The PDK used here is ASAP7 with modified .lib files: the timing, capacitance and power values were changed, while the .lef, .gds and wire RC files are unchanged. All results below are for the modified .lib, and differ from what the original PDK gives.

**src/rtl/aes_dec_out_buffer.sv**
```systemverilog
// Output buffer for the AES decryption core: a DEPTH-entry plaintext FIFO plus
// a credit counter that throttles block launches so the FIFO cannot overrun.
module aes_dec_out_buffer #(
  parameter int DEPTH = 16
) (
  input  logic                     clk,
  input  logic                     rst,
  input  logic                     issue,
  input  logic [127:0]             core_out,
  input  logic                     core_valid,
  output logic [127:0]             m_data,
  output logic                     m_valid,
  input  logic                     m_ready,
  output logic                     issue_ok,
  output logic [$clog2(DEPTH):0]   count,
  output logic                     overflow
);

  localparam int AW = $clog2(DEPTH);
  localparam int CW = AW + 1;

  logic [127:0]  mem_q [DEPTH];
  logic [AW-1:0] wp_q, wp_d, rp_q, rp_d;
  logic [CW-1:0] count_q, count_d, cred_q, cred_d;
  logic          ovf_q, ovf_d;
  logic          full, pop, push, iss_acc, cred_dec;

  assign full     = (count_q == CW'(DEPTH));
  assign m_valid  = (count_q != '0);
  assign pop      = m_valid && m_ready;
  // A full buffer still takes a push when the head leaves on the same edge.
  assign push     = core_valid && (!full || pop);
  assign issue_ok = (cred_q < CW'(DEPTH));
  assign iss_acc  = issue && issue_ok;
  // Unmatched pushes can leave data without credits; never wrap below zero.
  assign cred_dec = pop && (cred_q != '0);

  always_comb begin
    wp_d    = wp_q;
    rp_d    = rp_q;
    count_d = count_q;
    cred_d  = cred_q;
    ovf_d   = ovf_q;
    if (push) wp_d = wp_q + AW'(1);
    if (pop)  rp_d = rp_q + AW'(1);
    unique case ({push, pop})
      2'b10:   count_d = count_q + CW'(1);
      2'b01:   count_d = count_q - CW'(1);
      default: count_d = count_q;
    endcase
    unique case ({iss_acc, cred_dec})
      2'b10:   cred_d = cred_q + CW'(1);
      2'b01:   cred_d = cred_q - CW'(1);
      default: cred_d = cred_q;
    endcase
    if ((issue && !issue_ok) || (core_valid && !push) || (core_valid && cred_q == '0))
      ovf_d = 1'b1;
  end

  always_ff @(posedge clk or posedge rst) begin
    if (rst) begin
      wp_q    <= '0;
      rp_q    <= '0;
      count_q <= '0;
      cred_q  <= '0;
      ovf_q   <= 1'b0;
    end else begin
      wp_q    <= wp_d;
      rp_q    <= rp_d;
      count_q <= count_d;
      cred_q  <= cred_d;
      ovf_q   <= ovf_d;
    end
  end

  always_ff @(posedge clk) begin
    if (push) mem_q[wp_q] <= core_out;
  end

  assign m_data   = m_valid ? mem_q[rp_q] : '0;
  assign count    = count_q;
  assign overflow = ovf_q;

endmodule

```
**config.mk**
```make
export PLATFORM = asap7
export DESIGN_NAME = aes_dec_out_buffer
export DESIGN_NICKNAME = d
export VERILOG_FILES = /design/src/rtl/aes_dec_out_buffer.sv
export SDC_FILE = /design/constraint.sdc
export NUM_CORES = 2
export LEC_CHECK = 0
export BUFFER_PORTS_ARGS = -buffer_cell BUFx2_ASAP7_75t_R
export CORE_ASPECT_RATIO = 2
export CORE_UTILIZATION = 60
export CORNER = TC
export DETAILED_ROUTE_END_ITERATION = 6
export PLACE_DENSITY = 0.79
export REMOVE_ABC_BUFFERS = 1
export SYNTH_ARGS = -nofsm -noshare
export SYNTH_HDL_FRONTEND = slang
export SYNTH_SLANG_ARGS = --single-unit
export TC_NLDM_LIB_FILES = /design/modified/asap7sc7p5t_AO_RVT_TT_nldm_211120.lib /design/modified/asap7sc7p5t_INVBUF_RVT_TT_nldm_220122.lib /design/modified/asap7sc7p5t_OA_RVT_TT_nldm_211120.lib /design/modified/asap7sc7p5t_SIMPLE_RVT_TT_nldm_211120.lib /design/modified/asap7sc7p5t_SEQ_RVT_TT_nldm_220123.lib
```
**constraint.sdc**
```tcl
# times in ps, capacitances in fF
create_clock -name clk -period 920 [get_ports clk]
set_clock_uncertainty 5 [all_clocks]
set_input_delay 46 -clock clk [delete_from_list [all_inputs] [get_ports clk]]
set_output_delay 46 -clock clk [all_outputs]
set_load 3 [all_outputs]
```
**asap7_excerpts/config.mk**
```make
# From asap7/config.mk (excerpt)
# The design's config.mk overrides what is set with ?=.
export DONT_USE_CELLS          = *x1p*_ASAP7* *xp*_ASAP7*
export DONT_USE_CELLS          += SDF* ICG*
export IO_PLACER_H             ?= M4
export IO_PLACER_V             ?= M5
export MIN_ROUTING_LAYER       ?= M2
export MIN_CLK_ROUTING_LAYER   ?= M4
export MAX_ROUTING_LAYER       ?= M7
```
**asap7_excerpts/tech.lef**
```lef
# From asap7/lef/asap7_tech_1x_201209.lef (excerpt)
LAYER M1
  TYPE ROUTING ;
  DIRECTION VERTICAL ;
  PITCH 0.036 ;
  WIDTH 0.018 ;
END M1
LAYER M2
  TYPE ROUTING ;
  DIRECTION HORIZONTAL ;
  WIDTH 0.018 ;
  PITCH 0.045 0.036 ;
END M2
LAYER M3
  TYPE ROUTING ;
  DIRECTION VERTICAL ;
  PITCH 0.036 ;
  WIDTH 0.018 ;
END M3
LAYER M4
  TYPE ROUTING ;
  DIRECTION HORIZONTAL ;
  PITCH 0.048 ;
  WIDTH 0.024 ;
END M4
LAYER M5
  TYPE ROUTING ;
  DIRECTION VERTICAL ;
  PITCH 0.048 ;
  WIDTH 0.024 ;
END M5
LAYER M6
  TYPE ROUTING ;
  DIRECTION HORIZONTAL ;
  PITCH 0.064 ;
  WIDTH 0.032 ;
END M6
LAYER M7
  TYPE ROUTING ;
  DIRECTION VERTICAL ;
  PITCH 0.064 ;
  WIDTH 0.032 ;
  TYPE ROUTING ;
  DIRECTION VERTICAL ;
END M7
# From asap7/lef/asap7sc7p5t_28_R_1x_220121a.lef (excerpt)
SITE asap7sc7p5t
  CLASS CORE ;
  SIZE 0.054 BY 0.270 ;
END asap7sc7p5t
```
**asap7_excerpts/setRC.tcl**
```tcl
# From asap7/setRC.tcl (excerpt)
# kohm/um and fF/um, for estimates until the routed wires are extracted.
set_layer_rc -layer M2 -resistance 4.62311E-02 -capacitance 1.84542E-01
set_layer_rc -layer M3 -resistance 3.63251E-02 -capacitance 1.53955E-01
set_layer_rc -layer M4 -resistance 2.03083E-02 -capacitance 1.89434E-01
set_layer_rc -layer M5 -resistance 1.93005E-02 -capacitance 1.71593E-01
set_layer_rc -layer M6 -resistance 1.18619E-02 -capacitance 1.76146E-01
set_layer_rc -layer M7 -resistance 1.25311E-02 -capacitance 1.47030E-01
set_wire_rc -signal -resistance 3.23151E-02 -capacitance 1.73323E-01
set_wire_rc -clock -resistance 5.13971E-02 -capacitance 1.44549E-01
```
**asap7_excerpts/modified/cells.lib**
```liberty
/* Modified .lib (not the original ASAP7 values) */
/* Excerpt of the modified library that the flow read. It holds, for a selection of cell families,
   the type with the most total area after synthesis. Some cells of the worst setup path after
   layout are included. Some of that path's arcs have their delay table, with only the index points
   near the path's slews and loads. Where several tables fit an arc's edges, the slowest sets its
   delay; tables that set no delay on this path are left out. Further tables are examples, with
   their first few index points only. All files have the units and conditions of the first.
   Everything else is left out. */
/* /design/modified/asap7sc7p5t_AO_RVT_TT_nldm_211120.lib (modified) */
library (asap7sc7p5t_AO_RVT_TT_nldm_211120) {
  delay_model : table_lookup;
  capacitive_load_unit (1,ff);
  leakage_power_unit : "1pW";
  time_unit : "1ps";
  voltage_unit : "1V";
  nom_voltage : 0.7;
  lu_table_template (delay_template_7x7_x1) {
    variable_1 : input_net_transition;
    variable_2 : total_output_net_capacitance;
  }
  power_lut_template (power_template_7x7_x1) {
    variable_1 : input_transition_time;
    variable_2 : total_output_net_capacitance;
  }
  cell (AO21x1_ASAP7_75t_R) {
    area : 0.08748;
    leakage_power () {
      value : 135.893;
    }
    pin (Y) {
      direction : output;
      function : "(A1 * A2) + (B)";
      internal_power () {
        related_pin : "B";
        when : "(!A1 * !A2)";
        rise_power (power_template_7x7_x1) {
          index_1 ("5, 10");
          index_2 ("0.72, 1.44");
          values ( \
            "0.0960184, 0.0998697", \
            "0.0920664, 0.0957001" \
          );
        }
      }
    }
    pin (A1) {
      direction : input;
      capacitance : 0.828477;
    }
    pin (A2) {
      direction : input;
      capacitance : 0.84933;
    }
    pin (B) {
      direction : input;
      capacitance : 0.850398;
    }
  }
  cell (AO32x1_ASAP7_75t_R) {
    area : 0.11664;
    pin (Y) {
      direction : output;
      function : "(A1 * A2 * A3) + (B1 * B2)";
      timing () {
        related_pin : "B2";
        timing_sense : positive_unate;
        timing_type : combinational;
        when : "(A1 * A2 * !A3 * B1)";
        cell_fall (delay_template_7x7_x1) {
          index_1 ("5, 10, 20");
          index_2 ("0.72, 1.44");
          values ( \
            "31.2191, 35.004", \
            "32.826, 36.5754", \
            "36.213, 39.9747" \
          );
        }
      }
    }
    pin (A1) {
      direction : input;
      capacitance : 0.748575;
    }
    pin (A2) {
      direction : input;
      capacitance : 0.621139;
    }
    pin (A3) {
      direction : input;
      capacitance : 0.693337;
    }
    pin (B1) {
      direction : input;
      capacitance : 0.660146;
    }
    pin (B2) {
      direction : input;
      capacitance : 0.597688;
    }
  }
}
/* /design/modified/asap7sc7p5t_INVBUF_RVT_TT_nldm_220122.lib (modified) */
library (asap7sc7p5t_INVBUF_RVT_TT_nldm_211120) {
  lu_table_template (delay_template_7x7_x1) {
    variable_1 : input_net_transition;
    variable_2 : total_output_net_capacitance;
  }
  cell (BUFx2_ASAP7_75t_R) {
    area : 0.0729;
    leakage_power () {
      value : 297.409;
    }
    pin (Y) {
      direction : output;
      function : "A";
      timing () {
        related_pin : "A";
        timing_sense : positive_unate;
        timing_type : combinational;
        cell_fall (delay_template_7x7_x1) {
          index_1 ("5, 10, 20, 40");
          index_2 ("2.88, 5.76");
          values ( \
            "24.5302, 30.5298", \
            "26.4762, 32.4764", \
            "30.5738, 36.4977", \
            "38.1006, 44.1245" \
          );
        }
      }
    }
    pin (A) {
      direction : input;
      capacitance : 0.731962;
    }
  }
  cell (INVx1_ASAP7_75t_R) {
    area : 0.04374;
    leakage_power () {
      value : 57.8094;
    }
    pin (Y) {
      direction : output;
      function : "!A";
      timing () {
        related_pin : "A";
        timing_sense : negative_unate;
        timing_type : combinational;
        cell_rise (delay_template_7x7_x1) {
          index_1 ("5, 10, 20");
          index_2 ("0.72, 1.44, 2.88");
          values ( \
            "7.73601, 11.0222, 17.4446", \
            "9.74328, 13.0098, 19.3904", \
            "12.9844, 17.1008, 23.7044" \
          );
        }
      }
    }
    pin (A) {
      direction : input;
      capacitance : 0.657124;
    }
  }
}
/* /design/modified/asap7sc7p5t_OA_RVT_TT_nldm_211120.lib (modified) */
library (asap7sc7p5t_OA_RVT_TT_nldm_211120) {
  lu_table_template (delay_template_7x7_x1) {
    variable_1 : input_net_transition;
    variable_2 : total_output_net_capacitance;
  }
  cell (OA211x2_ASAP7_75t_R) {
    area : 0.11664;
    leakage_power () {
      value : 177.46;
    }
    pin (Y) {
      direction : output;
      function : "(A1 * B * C) + (A2 * B * C)";
    }
    pin (A1) {
      direction : input;
      capacitance : 0.614996;
    }
    pin (A2) {
      direction : input;
      capacitance : 0.651304;
    }
    pin (B) {
      direction : input;
      capacitance : 0.496203;
    }
    pin (C) {
      direction : input;
      capacitance : 0.509612;
    }
  }
  cell (OA21x2_ASAP7_75t_R) {
    area : 0.10206;
    pin (Y) {
      direction : output;
      function : "(A1 * B) + (A2 * B)";
      timing () {
        related_pin : "B";
        timing_sense : positive_unate;
        timing_type : combinational;
        when : "(A1 * !A2)";
        cell_fall (delay_template_7x7_x1) {
          index_1 ("20, 40, 80");
          index_2 ("1.44, 2.88, 5.76");
          values ( \
            "29.4459, 33.386, 40.2141", \
            "37.4807, 41.5706, 48.5196", \
            "48.5613, 52.963, 60.1977" \
          );
        }
      }
    }
    pin (A1) {
      direction : input;
      capacitance : 0.698902;
    }
    pin (A2) {
      direction : input;
      capacitance : 0.736963;
    }
    pin (B) {
      direction : input;
      capacitance : 0.721544;
    }
  }
}
/* /design/modified/asap7sc7p5t_SIMPLE_RVT_TT_nldm_211120.lib (modified) */
library (asap7sc7p5t_SIMPLE_RVT_TT_nldm_211120) {
  lu_table_template (delay_template_7x7_x1) {
    variable_1 : input_net_transition;
    variable_2 : total_output_net_capacitance;
  }
  power_lut_template (power_template_7x7_x1) {
    variable_1 : input_transition_time;
    variable_2 : total_output_net_capacitance;
  }
  cell (AND4x1_ASAP7_75t_R) {
    area : 0.10206;
    leakage_power () {
      value : 118.845;
    }
    pin (Y) {
      direction : output;
      function : "(A * B * C * D)";
      timing () {
        related_pin : "A";
        timing_sense : positive_unate;
        timing_type : combinational;
        cell_rise (delay_template_7x7_x1) {
          index_1 ("5, 10, 20");
          index_2 ("0.72, 1.44");
          values ( \
            "38.0393, 43.9975", \
            "39.6697, 45.6788", \
            "43.4441, 49.3959" \
          );
        }
      }
    }
    pin (A) {
      direction : input;
      capacitance : 0.612459;
    }
    pin (B) {
      direction : input;
      capacitance : 0.569097;
    }
    pin (C) {
      direction : input;
      capacitance : 0.565783;
    }
    pin (D) {
      direction : input;
      capacitance : 0.584812;
    }
  }
  cell (FAx1_ASAP7_75t_R) {
    area : 0.20412;
    leakage_power () {
      value : 237.652;
    }
    pin (CON) {
      direction : output;
      function : "(!A * !B) + (!A * !CI) + (!B * !CI)";
      timing () {
        related_pin : "A";
        timing_sense : negative_unate;
        timing_type : combinational;
        cell_rise (delay_template_7x7_x1) {
          index_1 ("5, 10");
          index_2 ("0.72, 1.44");
          values ( \
            "37.3043, 48.2473", \
            "40.4116, 51.4591" \
          );
        }
      }
    }
    pin (SN) {
      direction : output;
      function : "(A * B * !CI) + (A * !B * CI) + (!A * B * CI) + (!A * !B * !CI)";
    }
    pin (A) {
      direction : input;
      capacitance : 2.66736;
    }
    pin (B) {
      direction : input;
      capacitance : 2.9152;
    }
    pin (CI) {
      direction : input;
      capacitance : 2.18191;
    }
  }
  cell (NAND2x1_ASAP7_75t_R) {
    area : 0.08748;
    leakage_power () {
      value : 189.77;
    }
    pin (Y) {
      direction : output;
      function : "(!A) + (!B)";
      timing () {
        related_pin : "A";
        timing_sense : negative_unate;
        timing_type : combinational;
        cell_fall (delay_template_7x7_x1) {
          index_1 ("40, 80, 160");
          index_2 ("0.72, 1.44, 2.88");
          values ( \
            "20.4947, 25.2791, 33.336", \
            "25.2421, 31.795, 42.1061", \
            "29.5955, 38.8856, 53.3512" \
          );
        }
      }
      internal_power () {
        related_pin : "B";
        rise_power (power_template_7x7_x1) {
          index_1 ("5, 10");
          index_2 ("0.72, 1.44");
          values ( \
            "0.186139, 0.193544", \
            "0.178816, 0.184618" \
          );
        }
      }
    }
    pin (A) {
      direction : input;
      capacitance : 1.36645;
    }
    pin (B) {
      direction : input;
      capacitance : 1.36666;
    }
  }
  cell (NOR2x1_ASAP7_75t_R) {
    area : 0.08748;
    leakage_power () {
      value : 144.431;
    }
    pin (Y) {
      direction : output;
      function : "(!A * !B)";
      timing () {
        related_pin : "A";
        timing_sense : negative_unate;
        timing_type : combinational;
        cell_rise (delay_template_7x7_x1) {
          index_1 ("5, 10");
          index_2 ("0.72, 1.44");
          values ( \
            "13.5794, 17.6844", \
            "15.7793, 19.9168" \
          );
        }
      }
    }
    pin (A) {
      direction : input;
      capacitance : 1.3218;
    }
    pin (B) {
      direction : input;
      capacitance : 1.34268;
    }
  }
  cell (OR3x1_ASAP7_75t_R) {
    area : 0.08748;
    leakage_power () {
      value : 121.507;
    }
    pin (Y) {
      direction : output;
      function : "(A) + (B) + (C)";
      timing () {
        related_pin : "B";
        timing_sense : positive_unate;
        timing_type : combinational;
        cell_fall (delay_template_7x7_x1) {
          index_1 ("10, 20, 40, 80");
          index_2 ("0.72, 1.44");
          values ( \
            "53.9984, 60.7752", \
            "58.5259, 65.3055", \
            "66.9937, 73.8559", \
            "79.7412, 86.9536" \
          );
        }
      }
    }
    pin (A) {
      direction : input;
      capacitance : 0.869518;
    }
    pin (B) {
      direction : input;
      capacitance : 0.813001;
    }
    pin (C) {
      direction : input;
      capacitance : 0.813422;
    }
  }
  cell (TIEHIx1_ASAP7_75t_R) {
    area : 0.04374;
    leakage_power () {
      value : 1.46431;
    }
    pin (H) {
      direction : output;
      function : "1";
    }
  }
  cell (XNOR2x2_ASAP7_75t_R) {
    area : 0.16038;
    leakage_power () {
      value : 276.748;
    }
    pin (Y) {
      direction : output;
      function : "(A * B) + (!A * !B)";
      timing () {
        related_pin : "A";
        timing_sense : positive_unate;
        timing_type : combinational;
        when : "B";
        cell_rise (delay_template_7x7_x1) {
          index_1 ("5, 10, 20");
          index_2 ("1.44, 2.88, 5.76");
          values ( \
            "26.366, 30.8157, 38.4571", \
            "27.7562, 32.2053, 39.8482", \
            "30.463, 34.8973, 42.5119" \
          );
        }
      }
    }
    pin (A) {
      direction : input;
      capacitance : 1.31308;
    }
    pin (B) {
      direction : input;
      capacitance : 1.26947;
    }
  }
}
/* /design/modified/asap7sc7p5t_SEQ_RVT_TT_nldm_220123.lib (modified) */
library (asap7sc7p5t_SEQ_RVT_TT_nldm_220123) {
  lu_table_template (delay_template_7x7) {
    variable_1 : input_net_transition;
    variable_2 : total_output_net_capacitance;
  }
  power_lut_template (passive_power_template_7x1) {
    variable_1 : input_transition_time;
  }
  cell (DFFASRHQNx1_ASAP7_75t_R) {
    area : 0.37908;
    pin (QN) {
      direction : output;
      function : "IQN";
      timing () {
        related_pin : "CLK";
        timing_sense : non_unate;
        timing_type : rising_edge;
        cell_rise (delay_template_7x7) {
          index_1 ("20, 40, 80");
          index_2 ("5.76, 11.52, 23.04, 46.08");
          values ( \
            "120.402, 155.149, 220.71, 351.321", \
            "128.378, 163.091, 228.877, 359.054", \
            "139.679, 174.417, 240.16, 370.595" \
          );
        }
      }
    }
    pin (CLK) {
      direction : input;
      capacitance : 0.666575;
    }
    pin (D) {
      direction : input;
      capacitance : 0.808818;
    }
    pin (RESETN) {
      direction : input;
      capacitance : 1.0653;
    }
    pin (SETN) {
      direction : input;
      capacitance : 1.55441;
    }
    ff (IQN,IQNN) {
      clear : "!SETN";
      clocked_on : "CLK";
      next_state : "!D";
      preset : "!RESETN";
    }
  }
  cell (DFFHQNx1_ASAP7_75t_R) {
    area : 0.2916;
    leakage_power () {
      value : 427.311;
    }
    pin (QN) {
      direction : output;
      function : "IQN";
    }
    pin (CLK) {
      direction : input;
      capacitance : 0.68362;
      internal_power () {
        when : "(!D * !QN)";
        fall_power (passive_power_template_7x1) {
          index_1 ("5, 10, 20");
          values ( \
            "0.499238, 0.496252, 0.49112" \
          );
        }
      }
    }
    pin (D) {
      direction : input;
      capacitance : 0.804704;
    }
    ff (IQN,IQNN) {
      clocked_on : "CLK";
      next_state : "!D";
    }
  }
}
```
# results with the modified .lib
# Use of the excerpt's cells after synthesis
# synth_cells_by_type
cell	n	total_area_um2
DFFHQNx1	2048	597.197
AO21x1	1760	153.965
NAND2x1	1325	115.911
NOR2x1	1158	101.302
OA211x2	770	89.813
OA21x2	715	72.973
BUFx2	934	68.089
AND4x1	350	35.721
INVx1	793	34.686
OR3x1	360	31.493
AO32x1	65	7.582
DFFASRHQNx1	19	7.203
XNOR2x2	10	1.604
FAx1	4	0.816
TIEHIx1	1	0.044
other types (22)	672	70.946
total	10984	1389.343

# Slew, load and delay along the final worst setup path
# With extracted wires. A load is pins plus wire; the timer also models wire resistance, so a delay can differ from the table's value at that load.
# layout_launch
kind	register to output
launch_clk_at_ps	143.9
# layout_path_arcs
cell	arc	edges	input_wire_delay_ps	in_slew_ps	load_cap_fF	cell_delay_ps	out_arrival_ps
DFFASRHQNx1	CLK -> QN	rise -> rise	0.0	26.6	12.83	164.7	308.6
BUFx24	A -> Y	rise -> rise	0.8	181.3	120.48	74.9	384.3
BUFx3	A -> Y	rise -> rise	67.7	221.6	19.41	81.4	533.4
NAND2x1	A -> Y	rise -> fall	4.0	76.8	0.54	23.2	560.6
OA211x2	B -> Y	fall -> fall	0.0	23.3	0.88	52.5	613.1
OR3x1	B -> Y	fall -> fall	0.1	25.4	1.09	64.3	677.5
OA21x2	B -> Y	fall -> fall	0.1	33.6	0.63	32.6	710.3
AO32x1	B2 -> Y	fall -> fall	0.0	12.7	0.96	34.9	745.2
BUFx2	A -> Y	fall -> fall	0.1	19.3	5.04	33.9	779.3
# layout_capture
arrival_ps	780.9
required_time_ps	869.0
slack_ps	88.1

# results with the modified .lib
==> results.md <==
* Post-layout min period at between 800 and 900 ps
* Share of power burned in registers at 34.5%
* Mapped Avg Cell Area at around 0.13 sq um
* Initial drt markers at between 2,000 and 3,000
* Clock Tree Root: BUFx16f
* Pwr/cell area at between 10,000 and 15,000 mW/mm^2
* Sw Share at around two fifths
* Share of post-route cells with drive strength above 1 at around 29%
* LEAKAGE at about 2000 nW
* Clk buf depth at 3
* Max capacitance violation total at 0
* Final net count at between 10,000 and 15,000
* Synth Instances at 10,980
* Final WL at about 33,000 microns
* Routed Antenna Nets at 0
* Psw at 6.800 mW
* Total GRT Usage at between 10% and 20%
* Routed wl M4 at 4072 microns
* First-pass GRT wire length at between 40,000 and 50,000 microns
* Worst-path clk slew at slightly below 30 ps
* Final hold slack at approximately 34 ps
* Post-CTS setup buffers at 0
* Worst-margin pin slew at roughly 280 ps
* Placed Area at ~0.0014 sq mm
* RSZ-0062 raised after global routing: false
* Internal at approximately 9.8 mW
* FF/Latch Area at ~600 sq um
* Fin crit share at around nine tenths
* Starting density of the core at between 60 and 70%
* Design area at about 0.0015 sq mm
* Crit path required time at 869 ps
* Final Power at between 15 and 20 mW
* Drt drc at 0
* Routed vias/inst at 8.318
* Hold Fails Final Rpt at 0
* Routed length on M2 at 11,080 microns
* Data arrival time of the worst path at roughly 800 ps
* Htree depth at 3
* Die area at between 0.002 and 0.003 sq mm
* Synth area leaders: DFFHQNx1, AO21x1, NAND2x1
* Post-DP HPWL at between 15,000 and 20,000 microns
* Slew Limit Fails at 0
* CTS tree: done
* Multi-input gate area at about 670 sq um
* Crit start category: register
* Status: finished clean
* Post-cts sizing count at 0
* I/O pins at roughly 270
* Achievable Freq at approximately 1200 MHz
* Largest net degree at the start of global routing at between 100 and 150
* Grt ovf at 0
* Via count of the routed design at ~100,000
* Area leader, netlist: DFFHQNx1
* Largest fanout on the critical path at 84
* # clock sinks at 2,067
* Wirelength per Cell at 2.727 microns
* WL M3 at ~17,000 microns
* Clk pwr share at roughly 14%
* Die X at between 30 and 40 microns
* Finish-stage setup viols at 0
* Core Box Area at between 0.002 and 0.0025 sq mm
* Power share of the combinational group at ~52%
* Relative slew slack at ~13%
* Area Growth Syn to Fin at 6.511%
* CTS Buf Count at 84
* Worst vdd ir at a little under 5 mV
* Cell area after synthesis at roughly 0.0014 sq mm
* Vias in the first global route at a little over 90,000
* Yosys cell types at 37
* Area share of the largest cell type after synthesis at a little over two fifths
* Share of the yosys chip area belonging to registers at a little over two fifths
* Clk Latency, worst-skew pair at between 100 and 150 ps
* CP Class: register to output port
* Ant. Diodes at 0
* Die Ht at around 70 microns
* Cell row count at approximately 250
* IO buf count at around 270
* Yosys warning count at 1
* Number of synthesized register bits at ~2,100
* CP Capture Type: output port
* Drt pass-1 iters at 4
* FILL cells at roughly 12,000
* Hold Path Class: input pin to register
* Gp weighted congestion at roughly 0.57
repair_timing:
| action | 4_1_cts | 5_1_grt |
|---|---|---|
| hold buffers | 775 | 0 |
| hold endpoints to repair | 2083 | 0 |
| endpoints found under the setup margin | 0 | 0 |
cell families after synthesis:
| logic type | count (synthesis) | synth area share [%] |
|---|---|---|
| compound gates | 3539 | 25.41 |
| simple gates | 3481 | 22.32 |
| flops | 2067 | 43.50 |
| buf+inv | 1881 | 8.583 |
| xor+xnor | 11 | 0.1270 |
| fa+ha+maj | 4 | 0.05877 |
| other cells | 1 | 0.003148 |
cells in the mapped netlist (all sizes together):
| cell type | n |
|---|---|
| DFFHQN | 2048 |
| AO21 | 1760 |
| NAND2 | 1325 |
| NOR2 | 1159 |
| BUF | 1087 |
| INV | 794 |
| OA211 | 770 |
| OA21 | 715 |
| OR3 | 361 |
| AND4 | 351 |
| AND2 | 266 |
| OAI21 | 160 |
| AO32 | 65 |
| AO33 | 64 |
| DFFASRHQN | 19 |
| XNOR2 | 10 |
| AND3 | 7 |
| FA | 4 |
| AND5 | 3 |
| AOI21 | 3 |
| OR2 | 3 |
| OR4 | 3 |
| OR5 | 2 |
| AO221 | 1 |
| AOI211 | 1 |
| NOR3 | 1 |
| TIEHI | 1 |
| XOR2 | 1 |
critical path, cell delays in order, from the launching register on:
cell	delay [ps]
DFFASRHQNx1	165
BUFx24	75
BUFx3	81
NAND2x1	23
OA211x2	53
OR3x1	64
OA21x2	33
AO32x1	35
BUFx2	34
per-stage QoR:
stage	std cells	TNS (ps)	util, %	setup WS [ps]
2_1_floorplan	9915	-7354650	-	-28975
3_3_place_gp	11060	0	59.69	117.8
3_5_place_dp	11060	0	59.71	135.0
4_1_cts	11990	0	64.27	58.82
5_1_grt	11990	0	64.29	60.05
6_report	11990	0	64.29	88.08
area by class of cell:
cell class / instances / area share (%)
Clock buffer: 102 / 2.855
Clock inverter: 51 / 0.4138
Inverter: 794 / 2.357
Multi-Input combinational cell: 7035 / 44.99
Sequential cell: 2067 / 40.84
Tap cell: 628 / 1.237
Tie cell: 19 / 0.05616
Timing Repair Buffer: 1295 / 7.247
metal layers:
layer	part of all wire (%)	global-route usage, %	vias up
M7	0	0	-
M6	0.0031	0	0
M5	1.7	1.919	2
M4	12	2.433	456
M3	52	33.32	6909
M2	34	34.91	54920
M1	-	-	37460
state kept, by name, summed over array words and instances (netlist names):
register	cells
count	5
cred_q	5
mem_q	2048
overflow	1
rp_q	4
wp_q	4
final timing paths:
path | startpoint | to | slack, ps | depth (start not counted)
worst max-delay path | rp_q[0] | m_data[126] | 88 | 8
worst min-delay path | core_out[60] | mem_q[2][60] | 34 | 6
min in group asynchronous | rst | count[0] | 58 | 9
worst min register to register | mem_q[11][85] | mem_q[11][85] | 84 | 2
max in group asynchronous | rst | cred_q[1] | 800 | 9
worst max register to register | count[0] | cred_q[2] | 120 | 8
cell usage in the layout, fill, tap and decap left out, types with 5 or more instances in the layout:
cell,instances
OA21x2,715
BUFx2,1043
BUFx24,102
INVx3,14
AO33x2,64
INVx1,801
BUFx3,135
DFFASRHQNx1,19
OAI21x1,160
BUFx6f,109
XNOR2x2,10
AO32x1,65
AND2x2,265
TIEHIx1,19
AND3x1,6
AO21x1,1760
DFFHQNx1,2048
NAND2x1,1325
INVx4,19
OR3x1,358
BUFx4f,7
AND4x1,346
AND4x2,5
NOR2x1,1158
OA211x2,770
power by group through the flow:
stage,clock network [mW],logic (mW),registers [mW]
2_1_floorplan,0,7.14,5.82
3_3_place_gp,0,8.29,5.82
3_5_place_dp,0,8.37,5.85
4_1_cts,2.28,8.57,5.74
5_1_grt,2.34,8.94,5.82
6_report,2.27,8.63,5.74
Power figures use the tool's default switching activity.
